--- src/rtl/mmio_dram_gen.sv ---
// Word-addressed data RAM with a memory-mapped I/O window: synchronised input ports,
// R/W output registers, sticky change flags (W1C), interrupt mask and IRQ.
module mmio_dram_gen #(
  parameter int unsigned DW      = 8,
  parameter int unsigned AW      = 8,
  parameter int unsigned NIN     = 3,
  parameter int unsigned NOUT    = 4,
  parameter int unsigned IO_BASE = 'hF0
) (
  input  logic                CLK,
  input  logic                RESET_L,
  input  logic [AW-1:0]       ADDR,
  input  logic [DW-1:0]       DATA,
  input  logic                MW,
  output logic [DW-1:0]       Q,
  input  logic [NIN*DW-1:0]   IN_BUS,
  output logic [NOUT*DW-1:0]  OUT_BUS,
  output logic [NIN-1:0]      CHG,
  output logic                IRQ
);

  localparam int unsigned OutBase  = IO_BASE + NIN;
  localparam int unsigned StatAddr = OutBase + NOUT;
  localparam int unsigned MaskAddr = StatAddr + 1;
  localparam int unsigned RamAw    = (IO_BASE > 1) ? $clog2(IO_BASE) : 1;

  generate
    if ((MaskAddr + 1 > (1 << AW)) || (NIN < 1) || (NIN > DW) || (NOUT < 1) ||
        (NOUT > DW) || (IO_BASE < 1) || (RamAw > AW)) begin : g_bad_params
      $error("mmio_dram_gen: illegal parameter combination");
    end
  endgenerate

  logic [DW-1:0]      ram_q [IO_BASE];
  logic [NIN*DW-1:0]  sync1_q, sync2_q, prev_q;
  logic [NIN-1:0]     chg_q, chg_d, chg_set, chg_clr;
  logic [NIN-1:0]     mask_q, mask_d;
  logic [NOUT*DW-1:0] out_q, out_d;

  logic               is_ram, is_stat, is_mask;
  logic [NIN-1:0]     in_sel;
  logic [NOUT-1:0]    out_sel;
  logic [RamAw-1:0]   ram_idx;

  assign ram_idx = ADDR[RamAw-1:0];

  always_comb begin
    is_ram  = (ADDR < AW'(IO_BASE));
    is_stat = (ADDR == AW'(StatAddr));
    is_mask = (ADDR == AW'(MaskAddr));
    for (int unsigned i = 0; i < NIN; i++) begin
      in_sel[i] = (ADDR == AW'(IO_BASE + i));
    end
    for (int unsigned j = 0; j < NOUT; j++) begin
      out_sel[j] = (ADDR == AW'(OutBase + j));
    end
  end

  // Read mux: unmapped I/O addresses fall through to zero.
  always_comb begin
    Q = '0;
    if (is_ram) begin
      Q = ram_q[ram_idx];
    end
    for (int unsigned i = 0; i < NIN; i++) begin
      if (in_sel[i]) Q = sync2_q[i*DW +: DW];
    end
    for (int unsigned j = 0; j < NOUT; j++) begin
      if (out_sel[j]) Q = out_q[j*DW +: DW];
    end
    if (is_stat) Q[NIN-1:0] = chg_q;
    if (is_mask) Q[NIN-1:0] = mask_q;
  end

  // A set on the same edge as a W1C clear wins.
  always_comb begin
    for (int unsigned i = 0; i < NIN; i++) begin
      chg_set[i] = (sync2_q[i*DW +: DW] != prev_q[i*DW +: DW]);
    end
    chg_clr = (MW && is_stat) ? DATA[NIN-1:0] : '0;
    chg_d   = (chg_q & ~chg_clr) | chg_set;
    mask_d  = (MW && is_mask) ? DATA[NIN-1:0] : mask_q;
    out_d   = out_q;
    for (int unsigned j = 0; j < NOUT; j++) begin
      if (MW && out_sel[j]) out_d[j*DW +: DW] = DATA;
    end
  end

  // RAM is deliberately outside the reset domain so contents survive reset.
  always_ff @(posedge CLK) begin
    if (RESET_L && MW && is_ram) begin
      ram_q[ram_idx] <= DATA;
    end
  end

  always_ff @(posedge CLK or negedge RESET_L) begin
    if (!RESET_L) begin
      sync1_q <= '0;
      sync2_q <= '0;
      prev_q  <= '0;
      chg_q   <= '0;
      mask_q  <= '0;
      out_q   <= '0;
    end else begin
      sync1_q <= IN_BUS;
      sync2_q <= sync1_q;
      prev_q  <= sync2_q;
      chg_q   <= chg_d;
      mask_q  <= mask_d;
      out_q   <= out_d;
    end
  end

  assign OUT_BUS = out_q;
  assign CHG     = chg_q;
  assign IRQ     = |(chg_q & mask_q);

endmodule

--- config.mk ---
export PLATFORM = asap7
export DESIGN_NAME = mmio_dram_gen
export DESIGN_NICKNAME = d
export VERILOG_FILES = /design/src/rtl/mmio_dram_gen.sv
export SDC_FILE = /design/constraint.sdc
export NUM_CORES = 2
export LEC_CHECK = 0
export BUFFER_PORTS_ARGS = -buffer_cell BUFx4_ASAP7_75t_R
export CAP_MARGIN = 15
export CORE_ASPECT_RATIO = 0.8
export CORE_MARGIN = 1.5
export CORE_UTILIZATION = 33
export CORNER = BC
export DETAILED_ROUTE_END_ITERATION = 8
export MAX_ROUTING_LAYER = M5
export PLACE_DENSITY_LB_ADDON = 0.12
export REMOVE_ABC_BUFFERS = 1
export SYNTH_ARGS = -nofsm -noshare
export SYNTH_HDL_FRONTEND = slang
export SYNTH_SLANG_ARGS = --single-unit
--- constraint.sdc ---
# times in ps, capacitances in fF
create_clock -name CLK -period 542 [get_ports CLK]
set_input_delay 81.3 -clock CLK [delete_from_list [all_inputs] [get_ports CLK]]
set_output_delay 81.3 -clock CLK [all_outputs]
set_load 1 [all_outputs]
--- asap7_excerpts/config.mk ---
# From asap7/config.mk (excerpt)
# A value set with ?= is a default, which the design's own settings replace.
export DONT_USE_CELLS          = *x1p*_ASAP7* *xp*_ASAP7*
export DONT_USE_CELLS          += SDF* ICG*
export MIN_ROUTING_LAYER       ?= M2
export MIN_CLK_ROUTING_LAYER   ?= M4
export MAX_ROUTING_LAYER       ?= M7
--- asap7_excerpts/tech.lef ---
# From asap7/lef/asap7_tech_1x_201209.lef (excerpt)
LAYER M2
  TYPE ROUTING ;
  DIRECTION HORIZONTAL ;
  WIDTH 0.018 ;
  PITCH 0.045 0.036 ;
END M2
LAYER M3
  TYPE ROUTING ;
  DIRECTION VERTICAL ;
  PITCH 0.036 ;
  WIDTH 0.018 ;
END M3
LAYER M4
  TYPE ROUTING ;
  DIRECTION HORIZONTAL ;
  PITCH 0.048 ;
  WIDTH 0.024 ;
END M4
LAYER M5
  TYPE ROUTING ;
  DIRECTION VERTICAL ;
  PITCH 0.048 ;
  WIDTH 0.024 ;
END M5
LAYER M6
  TYPE ROUTING ;
  DIRECTION HORIZONTAL ;
  PITCH 0.064 ;
  WIDTH 0.032 ;
END M6
LAYER M7
  TYPE ROUTING ;
  DIRECTION VERTICAL ;
  PITCH 0.064 ;
  WIDTH 0.032 ;
  TYPE ROUTING ;
  DIRECTION VERTICAL ;
END M7
# From asap7/lef/asap7sc7p5t_28_R_1x_220121a.lef (excerpt)
SITE asap7sc7p5t
  CLASS CORE ;
  SIZE 0.054 BY 0.270 ;
END asap7sc7p5t
--- asap7_excerpts/setRC.tcl ---
# From asap7/setRC.tcl (excerpt)
# Resistance in kohm and capacitance in fF, per um of wire. Final timing uses extracted values instead.
set_layer_rc -layer M2 -resistance 4.62311E-02 -capacitance 1.84542E-01
set_layer_rc -layer M3 -resistance 3.63251E-02 -capacitance 1.53955E-01
set_layer_rc -layer M4 -resistance 2.03083E-02 -capacitance 1.89434E-01
set_layer_rc -layer M5 -resistance 1.93005E-02 -capacitance 1.71593E-01
set_layer_rc -layer M6 -resistance 1.18619E-02 -capacitance 1.76146E-01
set_layer_rc -layer M7 -resistance 1.25311E-02 -capacitance 1.47030E-01
set_wire_rc -signal -resistance 3.23151E-02 -capacitance 1.73323E-01
set_wire_rc -clock -resistance 5.13971E-02 -capacitance 1.44549E-01
--- asap7_excerpts/cells.lib ---
/* An excerpt, not the whole library; the values are those that the flow read. Cells: for some kinds
   of gate, the type with the most instances after synthesis. Some cells of the worst setup path
   after synthesis are included. Delay tables are given for some arcs of that path. Where several
   tables fit an arc's edges, the slowest sets its delay; tables that set no delay on this path are
   left out. All files have the units and conditions of the first. Everything else is left out. */
/* asap7/lib/NLDM/asap7sc7p5t_AO_RVT_FF_nldm_211120.lib.gz */
library (asap7sc7p5t_AO_RVT_FF_nldm_211120) {
  delay_model : table_lookup;
  capacitive_load_unit (1,ff);
  leakage_power_unit : "1pW";
  time_unit : "1ps";
  voltage_unit : "1V";
  nom_temperature : 0;
  nom_voltage : 0.77;
  operating_conditions (PVT_0P77V_0C) {
    process : 1;
    temperature : 0;
    voltage : 0.77;
  }
  lu_table_template (delay_template_7x7_x1) {
    variable_1 : input_net_transition;
    variable_2 : total_output_net_capacitance;
  }
  cell (AO21x1_ASAP7_75t_R) {
    area : 0.08748;
    leakage_power () {
      value : 82.0151;
    }
    pin (Y) {
      direction : output;
      function : "(A1 * A2) + (B)";
      timing () {
        related_pin : "B";
        timing_sense : positive_unate;
        timing_type : combinational;
        when : "(!A1 * A2)";
        cell_fall (delay_template_7x7_x1) {
          index_1 ("5, 10, 20, 40, 80, 160, 320");
          index_2 ("0.72, 1.44, 2.88, 5.76, 11.52, 23.04, 46.08");
          values ( \
            "14.9859, 17.1689, 20.9613, 27.8794, 41.2786, 67.9014, 121.083", \
            "16.1007, 18.2854, 22.0666, 28.9953, 42.4014, 69.0261, 122.209", \
            "18.1893, 20.3957, 24.1997, 31.1317, 44.5267, 71.1549, 124.335", \
            "21.4145, 23.7052, 27.5874, 34.5734, 48.0512, 74.688, 127.859", \
            "26.231, 28.6314, 32.6428, 39.769, 53.2913, 80.0352, 133.199", \
            "33.7709, 36.3984, 40.5847, 47.8101, 61.3779, 88.0961, 141.433", \
            "45.2899, 48.1824, 52.787, 60.49, 74.245, 101.124, 154.347" \
          );
        }
      }
    }
    pin (A1) {
      direction : input;
      capacitance : 0.620008;
      rise_capacitance : 0.620008;
      fall_capacitance : 0.611597;
    }
    pin (A2) {
      direction : input;
      capacitance : 0.634173;
      rise_capacitance : 0.634173;
      fall_capacitance : 0.634001;
    }
    pin (B) {
      direction : input;
      capacitance : 0.634463;
      rise_capacitance : 0.626818;
      fall_capacitance : 0.634463;
    }
  }
}
/* asap7/lib/NLDM/asap7sc7p5t_INVBUF_RVT_FF_nldm_220122.lib.gz */
library (asap7sc7p5t_INVBUF_RVT_FF_nldm_211120) {
  lu_table_template (delay_template_7x7_x1) {
    variable_1 : input_net_transition;
    variable_2 : total_output_net_capacitance;
  }
  cell (BUFx4f_ASAP7_75t_R) {
    area : 0.11664;
    pin (Y) {
      direction : output;
      function : "A";
      timing () {
        related_pin : "A";
        timing_sense : positive_unate;
        timing_type : combinational;
        cell_fall (delay_template_7x7_x1) {
          index_1 ("5, 10, 20, 40, 80, 160, 320");
          index_2 ("2.88, 5.76, 11.52, 23.04, 46.08, 92.16, 184.32");
          values ( \
            "12.8191, 15.0062, 18.7808, 25.7411, 39.3084, 66.2967, 120.204", \
            "14.5053, 16.6978, 20.4654, 27.4395, 41.0018, 67.9863, 121.897", \
            "17.5658, 19.7144, 23.497, 30.4303, 44.0261, 70.997, 124.906", \
            "22.1217, 24.4244, 28.3201, 35.3996, 48.9658, 75.9369, 129.852", \
            "28.497, 30.9928, 35.071, 42.2038, 55.8164, 82.6524, 136.587", \
            "37.385, 40.1285, 44.4614, 51.7337, 65.3104, 92.2917, 146.166", \
            "50.1911, 53.2921, 58.1079, 65.806, 79.5884, 106.472, 160.174" \
          );
        }
      }
    }
    pin (A) {
      direction : input;
      capacitance : 1.08995;
      rise_capacitance : 1.08995;
      fall_capacitance : 1.08939;
    }
  }
  cell (INVx1_ASAP7_75t_R) {
    area : 0.04374;
    leakage_power () {
      value : 32.6162;
    }
    pin (Y) {
      direction : output;
      function : "!A";
    }
    pin (A) {
      direction : input;
      capacitance : 0.683716;
      rise_capacitance : 0.683678;
      fall_capacitance : 0.683716;
    }
  }
}
/* asap7/lib/NLDM/asap7sc7p5t_OA_RVT_FF_nldm_211120.lib.gz */
library (asap7sc7p5t_OA_RVT_FF_nldm_211120) {
  lu_table_template (delay_template_7x7_x1) {
    variable_1 : input_net_transition;
    variable_2 : total_output_net_capacitance;
  }
  cell (OA21x2_ASAP7_75t_R) {
    area : 0.10206;
    pin (Y) {
      direction : output;
      function : "(A1 * B) + (A2 * B)";
      timing () {
        related_pin : "A2";
        timing_sense : positive_unate;
        timing_type : combinational;
        cell_fall (delay_template_7x7_x1) {
          index_1 ("5, 10, 20, 40, 80, 160, 320");
          index_2 ("1.44, 2.88, 5.76, 11.52, 23.04, 46.08, 92.16");
          values ( \
            "16.8908, 19.3758, 23.4994, 30.7403, 44.3639, 71.1847, 124.669", \
            "18.2879, 20.7219, 24.8418, 32.0861, 45.7278, 72.5619, 126.048", \
            "21.2878, 23.7336, 27.8441, 35.063, 48.6815, 75.5031, 128.989", \
            "25.9783, 28.526, 32.736, 40.0696, 53.6931, 80.4713, 133.941", \
            "32.7493, 35.4234, 39.6951, 47.078, 60.8561, 87.7316, 141.215", \
            "42.1868, 45.1017, 49.6483, 57.189, 70.8879, 97.8209, 151.503", \
            "55.9443, 59.1944, 64.178, 72.1613, 86.1501, 112.922, 166.247" \
          );
        }
      }
    }
    pin (A1) {
      direction : input;
      capacitance : 0.618357;
      rise_capacitance : 0.61012;
      fall_capacitance : 0.618357;
    }
    pin (A2) {
      direction : input;
      capacitance : 0.64849;
      rise_capacitance : 0.64849;
      fall_capacitance : 0.648421;
    }
    pin (B) {
      direction : input;
      capacitance : 0.636321;
      rise_capacitance : 0.636321;
      fall_capacitance : 0.629252;
    }
  }
}
/* asap7/lib/NLDM/asap7sc7p5t_SIMPLE_RVT_FF_nldm_211120.lib.gz */
library (asap7sc7p5t_SIMPLE_RVT_FF_nldm_250407) {
  cell (NAND2x1_ASAP7_75t_R) {
    area : 0.08748;
    cell_leakage_power : 73.0228;
    leakage_power () {
      value : 73.0228;
    }
    pin (Y) {
      direction : output;
      function : "(!A) + (!B)";
    }
    pin (A) {
      direction : input;
      capacitance : 1.07898;
      rise_capacitance : 1.07898;
      fall_capacitance : 1.04531;
    }
    pin (B) {
      direction : input;
      capacitance : 1.08055;
      rise_capacitance : 1.07894;
      fall_capacitance : 1.08055;
    }
  }
}
/* asap7/lib/NLDM/asap7sc7p5t_SEQ_RVT_FF_nldm_220123.lib */
library (asap7sc7p5t_SEQ_RVT_FF_nldm_220123) {
  cell (DFFHQNx1_ASAP7_75t_R) {
    area : 0.2916;
    leakage_power () {
      value : 150.698;
    }
    pin (QN) {
      direction : output;
      function : "IQN";
    }
    pin (CLK) {
      direction : input;
      capacitance : 0.52201;
      rise_capacitance : 0.517449;
      fall_capacitance : 0.52201;
    }
    pin (D) {
      direction : input;
      capacitance : 0.62135;
      rise_capacitance : 0.62135;
      fall_capacitance : 0.619256;
    }
    ff (IQN,IQNN) {
      clocked_on : "CLK";
      next_state : "!D";
    }
  }
}
# After elaboration in Yosys (flattened, before gate mapping)
# Memories as Yosys holds them, arrays and structs flattened.
# Index checks and enable logic that the tools add are counted.
[word_totals] ram_bits=1920 output_inout_bits=44 wordCells=49 regBits=110 memories=1
[op_classes] mux=13 n_reduce_logical=9 n_eq_ne=12 magnitude_cmp=1 bitwise=4
[mem_list] name="ram_q" depth=240 word_bits=8 rd=1 rd_clocked_by_memory_dff=0 write_ports=1 line="34" text="logic [DW-1:0] ram_q [IO_BASE];"
[op_table] cell="$eq A8 B8 Y1 const B" count=9
[op_table] cell="$mux W8" count=8
[op_table] cell="$ne A8 B8 Y1" count=3
[op_table] cell="$mux W3" count=3
[op_table] cell="$logic_and A1 B1 Y1" count=8
[op_table] cell="$lt A8 B8 Y1 const B" count=1
[op_table] cell="$and A3 B3 Y3" count=2
[op_table] cell="$not A3 Y3" count=1
[op_table] cell="$or A3 B3 Y3" count=1
[op_table] cell="$reduce_or A3 Y1" count=1
[op_table] cell="$mux W1" count=2

# Longest topological paths before layout
[depth] word_depth=11 depth_mapped=12

# Worst setup path after synthesis
# Ideal clock, no wire load.
[synth_timing] path_type="in2out" startpoint="input ADDR[0]" endpoint="output Q[5]" n_path_buf=4 path_slack_ps=158.6 arrival_time_ps=302.1 cell_stages=12 cell_sequence="BUFx3 -> INVx2 -> BUFx4f -> BUFx6f -> BUFx3 -> OA211x2 -> AO21x1 -> OA211x2 -> OA21x2 -> OR4x1 -> OR4x1 -> OA22x2"
[synth_via] elab_chain_cells=9 word_cells_on_any_way=17 cone_classes="1 x order compare; 7 x eq/ne; 8 x mux; 1 x memory"
[synth_rtl] element="start, declared" line="12" text="input logic [AW-1:0] ADDR,"
[synth_rtl] element="$mem_v2 Z240 W8 / $lt A8 B8 Y1 (equally long branches)"
[synth_rtl] element="$mux W8" line="62" text="if (is_ram) begin"
[synth_rtl] element="$mux W8 (3 in series)" line="66" text="if (in_sel[i]) Q = sync2_q[i*DW +: DW];"
[synth_rtl] element="$mux W8 (3 in series)" line="69" text="if (out_sel[j]) Q = out_q[j*DW +: DW];"
[synth_rtl] element="$mux W8 *" line="69"
[synth_rtl] element="end, declared" line="15" text="output logic [DW-1:0] Q,"
# Every way passes the cells marked *; elsewhere a longest branch is shown, timed or not.

# Final worst setup path
[layout_timing] startpoint="input ADDR[1]" endpoint="output Q[5]"
# Same word-level chain as after synthesis.

# Use of the excerpt's cells after synthesis
[synth_cells_by_type] lib_cell="NAND2x1" count=2141 area_um2=187.295
[synth_cells_by_type] lib_cell="DFFHQNx1" count=1920 area_um2=559.872
[synth_cells_by_type] lib_cell="AO21x1" count=1125 area_um2=98.415
[synth_cells_by_type] lib_cell="INVx1" count=1056 area_um2=46.189
[synth_cells_by_type] lib_cell="OA21x2" count=984 area_um2=100.427
[synth_cells_by_type] lib_cell="BUFx4f" count=34 area_um2=3.966
[synth_cells_by_type] lib_cell="other types (31)" count=3544 area_um2=377.068
[synth_cells_by_type] lib_cell="total" count=10804 area_um2=1373.232

# Cell delays on the worst setup path before layout
# Ideal clock, no wire load.
[synth_path_start] path_type="in2out" port_arrival_ps=81.3
[synth_arcs] lib_cell="BUFx3" pins="A to Y" edge_in_out="rise to rise" input_slew_ps=0.0 fanout=9 output_load_fF=5.94 arc_delay_ps=14.8
[synth_arcs] lib_cell="INVx2" pins="A to Y" edge_in_out="rise to fall" input_slew_ps=14.9 fanout=2 output_load_fF=1.67 arc_delay_ps=6.7
[synth_arcs] lib_cell="BUFx4f" pins="A to Y" edge_in_out="fall to fall" input_slew_ps=7.7 fanout=10 output_load_fF=6.52 arc_delay_ps=16.4
[synth_arcs] lib_cell="BUFx6f" pins="A to Y" edge_in_out="fall to fall" input_slew_ps=11.4 fanout=10 output_load_fF=5.88 arc_delay_ps=15.5
[synth_arcs] lib_cell="BUFx3" pins="A to Y" edge_in_out="fall to fall" input_slew_ps=8.5 fanout=10 output_load_fF=4.80 arc_delay_ps=16.7
[synth_arcs] lib_cell="OA211x2" pins="C to Y" edge_in_out="fall to fall" input_slew_ps=11.3 fanout=1 output_load_fF=0.63 arc_delay_ps=27.4
[synth_arcs] lib_cell="AO21x1" pins="B to Y" edge_in_out="fall to fall" input_slew_ps=9.2 fanout=1 output_load_fF=0.57 arc_delay_ps=15.5
[synth_arcs] lib_cell="OA211x2" pins="A2 to Y" edge_in_out="fall to fall" input_slew_ps=6.6 fanout=1 output_load_fF=0.65 arc_delay_ps=21.2
[synth_arcs] lib_cell="OA21x2" pins="A2 to Y" edge_in_out="fall to fall" input_slew_ps=9.3 fanout=1 output_load_fF=0.63 arc_delay_ps=16.7
[synth_arcs] lib_cell="OR4x1" pins="D to Y" edge_in_out="fall to fall" input_slew_ps=6.1 fanout=1 output_load_fF=0.63 arc_delay_ps=25.3
[synth_arcs] lib_cell="OR4x1" pins="D to Y" edge_in_out="fall to fall" input_slew_ps=9.4 fanout=1 output_load_fF=0.56 arc_delay_ps=25.6
[synth_arcs] lib_cell="OA22x2" pins="B1 to Y" edge_in_out="fall to fall" input_slew_ps=9.1 fanout=1 output_load_fF=1.00 arc_delay_ps=19.0
[synth_capture] arrival_time_ps=302.1 t_required_ps=460.7 path_slack_ps=158.6

==> flow_summary.yaml <==
run_status:
  status: "finished clean"
cts:
  h-tree-depth: 3
  clock_sinks: 2030
  cts_tree: "done"
  clkLatencyLatePin_ps: 112
  clockRootBuffer: "BUFx16f"
  cts_made_buffers: 114
  cts.clk_slew.worst_paths_ps: 14
  clk_path_buf_depth: 4
drt:
  drt_pre_antenna_iters: 4
  wl_per_cell_um: 3.604
  wl_m2_mm: 18.58
  m4_length_mm: 3.442
  drt_iter0_markers: 2684
  via_count: 98530
  routed_wl_mm: 40.78
  m3_length_mm: 18.27
  drc: 0
  via_per_inst: 8.709
  ant_nets: 0
place:
  dpl.cell_count: 10935
  gp_congestion: 0.6293
  port-buffer-count: 86
  dpl.hpwl_mm: 25.09
floorplan:
  fp-row-count: 213
  io_pins: 87
  start_util_pct: 33.12
  dieArea_um2: 4560
  core_um2: 4146
  die_w_um: 75.12
  die_y_um: 60.70
synth:
  synth-xor-area-share_pct: 0.2803
  synthesis.area_um2: 1373
  yosys.area.top_type: "DFFHQNx1"
  ys_top_cells_by_area: "DFFHQNx1 (41%), NAND2x1 (14%), OA211x2 (8.1%)"
  synth_commonest_cells: "NAND2x1 (2141), DFFHQNx1 (1920), AO21x1 (1125)"
  ys_ff_latch: 2030
  yosysMostFrequentCell: "NAND2x1"
  async_flop_share_pct: 5.419
  synth_warnings: 1
  yosysSeqAreaShare_pct: 43.81
  synthAdderAreaFrac_pct: 0
  yosysTopAreaCellShare_pct: 40.77
  synthFlopType: "DFFHQNx1"
  synthSimpleGateAreaFrac_pct: 21.75
  yosysUniqueCellTypes: 37
  synth_compound_area_share_pct: 25.18
  synth_area_per_cell_um2: 0.1271
  synth_comb_area_leader: "compound AO/OA/AOI/OAI gates"
  syn_inst: 10804
sta:
  period_share_pct: 97.43
  rsz0062_at_grt: "true"
  period_needed_ps: 528.1
  skew_ps: 11.62
  drv_slew: 0
  worstMarginPinSlew_ps: 251.7
  slew_headroom_pct: 21.36
  setup-violations-final: 0
  max_freq_ghz: 1.894
  fin_tns_setup_ps: 0
  finalHoldViolCount: 0
worst_hold_path:
  hold_path_class: "in -> async"
grt:
  grt.overflow.total: 0
  grt_usage_pct: 13.18
  grt_pass1_wl_mm: 56.45
  grt_pass1_vias: 82633
  grt_max_degree: 86
cells_and_area:
  finalNetCount: 10629
  drive_above_1_share_pct: 28.37
  nFillCells: 18821
  antennaDiodeCount: 0
  syn_to_final_growth_pct: 5.469
  final_cell_count_no_fill: 11314
  final_util_pct: 34.93
setup_path:
  critPathLaunch: "ADDR[1]"
  worstPathCellList: "BUFx12 > BUFx12f > BUFx24 > NAND2x2 > OR3x1 > BUFx3 > OAI22x1 > OR3x2 > OR4x1 > OA22x2 > BUFx4"
  critPathRequiredTime_ps: 461
  endpoint: "Q[5]"
  ff2ff_path_depth: 4
  cp_max_fo: 56
  r2r-start: "sync2_q[13]"
  r2r_slack_ps: 394
  arrival_ps: 447
  crit_type: "in -> out"
  max_stage_delay_ps: 35
  slowest_stage: "BUFx12f"
  reg2reg_to: "CHG[1]"
  cp-end-kind: "output port"
  setup.worst_path.start_class: "primary input"
power:
  pwr-share-seq_pct: 46.1
  internal_power_mw: 9.942
  ir_drop_uv: 3914
  switching_share_pct: 22.91
  power_density_nw_per_um2: 8904
  p_sw_mw: 2.954
  pwr-share-clk_pct: 44.1
  leakage_nw: 997.9
  p_comb_share_pct: 9.8
job:
  max-cap-violations: 0
==> state kept, by name, summed over array words and instances, names as in the netlist <==
name / cells
OUT_BUS: 32
prev_q: 24
sync2_q: 24
ram_q: 1920
sync1_q: 24
mask_q: 3
CHG: 3
==> critical path, delay by kind of cell <==
kind	cells	cell delay [ps]
AOI/OAI and AO/OA	2	33
buffers and inverters	5	115
and+or+nand+nor	4	115
==> cells by family (layout without fill, tap and decap cells) <==
kind of cell              count (synthesis)  count (layout)
buffers and inverters                  2055            1815
other                                     1             110
and+or+nand+nor                        3385            3385
DFF                                    2030            2030
AOI/OAI and AO/OA                      3309            3309
xor gates and xnor gates                 24              24
==> layer usage <==
| metal | vias up | GRT usage, % | share of wire, % |
|---|---|---|---|
| M1 | 36026 | - | - |
| M2 | 57012 | 26.97 | 46 |
| M3 | 5179 | 19.05 | 45 |
| M7 | - | - | 0 |
| M5 | 0 | 0.9163 | 1.2 |
| M4 | 313 | 2.550 | 8.4 |
| M6 | 0 | - | 0 |
==> cell type report <==
class / count / area, um2 / share of cell area, %
Clock buffer: 177 / 63.15 / 4.360
Clock inverter: 26 / 2.916 / 0.2013
Inverter: 1058 / 46.70 / 3.224
Multi-Input combinational cell: 6718 / 649.3 / 44.83
Sequential cell: 2030 / 601.6 / 41.54
Tap cell: 641 / 18.69 / 1.291
Tie cell: 110 / 4.811 / 0.3322
Timing Repair Buffer: 552 / 60.94 / 4.208
Timing Repair inverter: 2 / 0.2333 / 0.01611
==> stage by stage <==
step / area, um2 / hold slack, ps / power (mW) / setup WS, ps
6_report: 1448 / 20.80 / 12.90 / 13.93
5_1_grt: 1448 / 23.18 / 13.15 / -3.658
4_1_cts: 1441 / 3.456 / 12.93 / -1.751
3_5_place_dp: 1362 / 31.33 / 7.341 / -31.42
3_3_place_gp: 1361 / 31.47 / 7.341 / -32.19
2_1_floorplan: 1301 / 30.83 / 6.871 / -183.5
==> what timing repair did <==
item	in CTS	in global routing
pin swaps	11	26
setup endpoints to repair	8	8
gates cloned	8	14
endpoints found under the hold margin	85	0
hold buffers	129	0
setup buffers	4	21
gates resized for setup	38	67
==> power by group through the flow <==
stage | logic (mW) | registers [mW] | clock network, mW
after floorplan | 0.749 | 6.12 | 0
after global placement | 1.20 | 6.14 | 0
after detailed placement | 1.21 | 6.14 | 0
after CTS | 1.24 | 5.95 | 5.74
after global routing | 1.32 | 5.94 | 5.89
final | 1.27 | 5.94 | 5.69
==> worst min-delay path by stage <==
stage           startpoint            end  slack [ps]  cells after the start
2_1_floorplan   sync1_q[0]     sync2_q[0]          31                      1
3_3_place_gp   sync1_q[14]    sync2_q[14]          31                      1
3_5_place_dp    sync1_q[6]     sync2_q[6]          31                      1
4_1_cts         IN_BUS[11]    sync1_q[11]           3                      6
5_1_grt            DATA[4]  ram_q[198][4]          23                      3
6_report           RESET_L    OUT_BUS[21]          21                      3
==> placed cells by master (no fill, tap or decap), types with 28 or more instances in the layout <==
| cell | n |
|---|---|
| NOR2x1 | 51 |
| DFFASRHQNx1 | 110 |
| INVx1 | 1056 |
| DFFHQNx1 | 1920 |
| NAND2x1 | 2137 |
| BUFx2 | 138 |
| BUFx6f | 98 |
| OA33x2 | 194 |
| AND3x1 | 992 |
| TIEHIx1 | 110 |
| BUFx24 | 120 |
| BUFx3 | 193 |
| OA211x2 | 951 |
| BUFx12 | 28 |
| OR3x1 | 82 |
| AO21x1 | 1119 |
| BUFx4 | 79 |
| OA21x2 | 984 |
(Power assumes the default switching activity.)
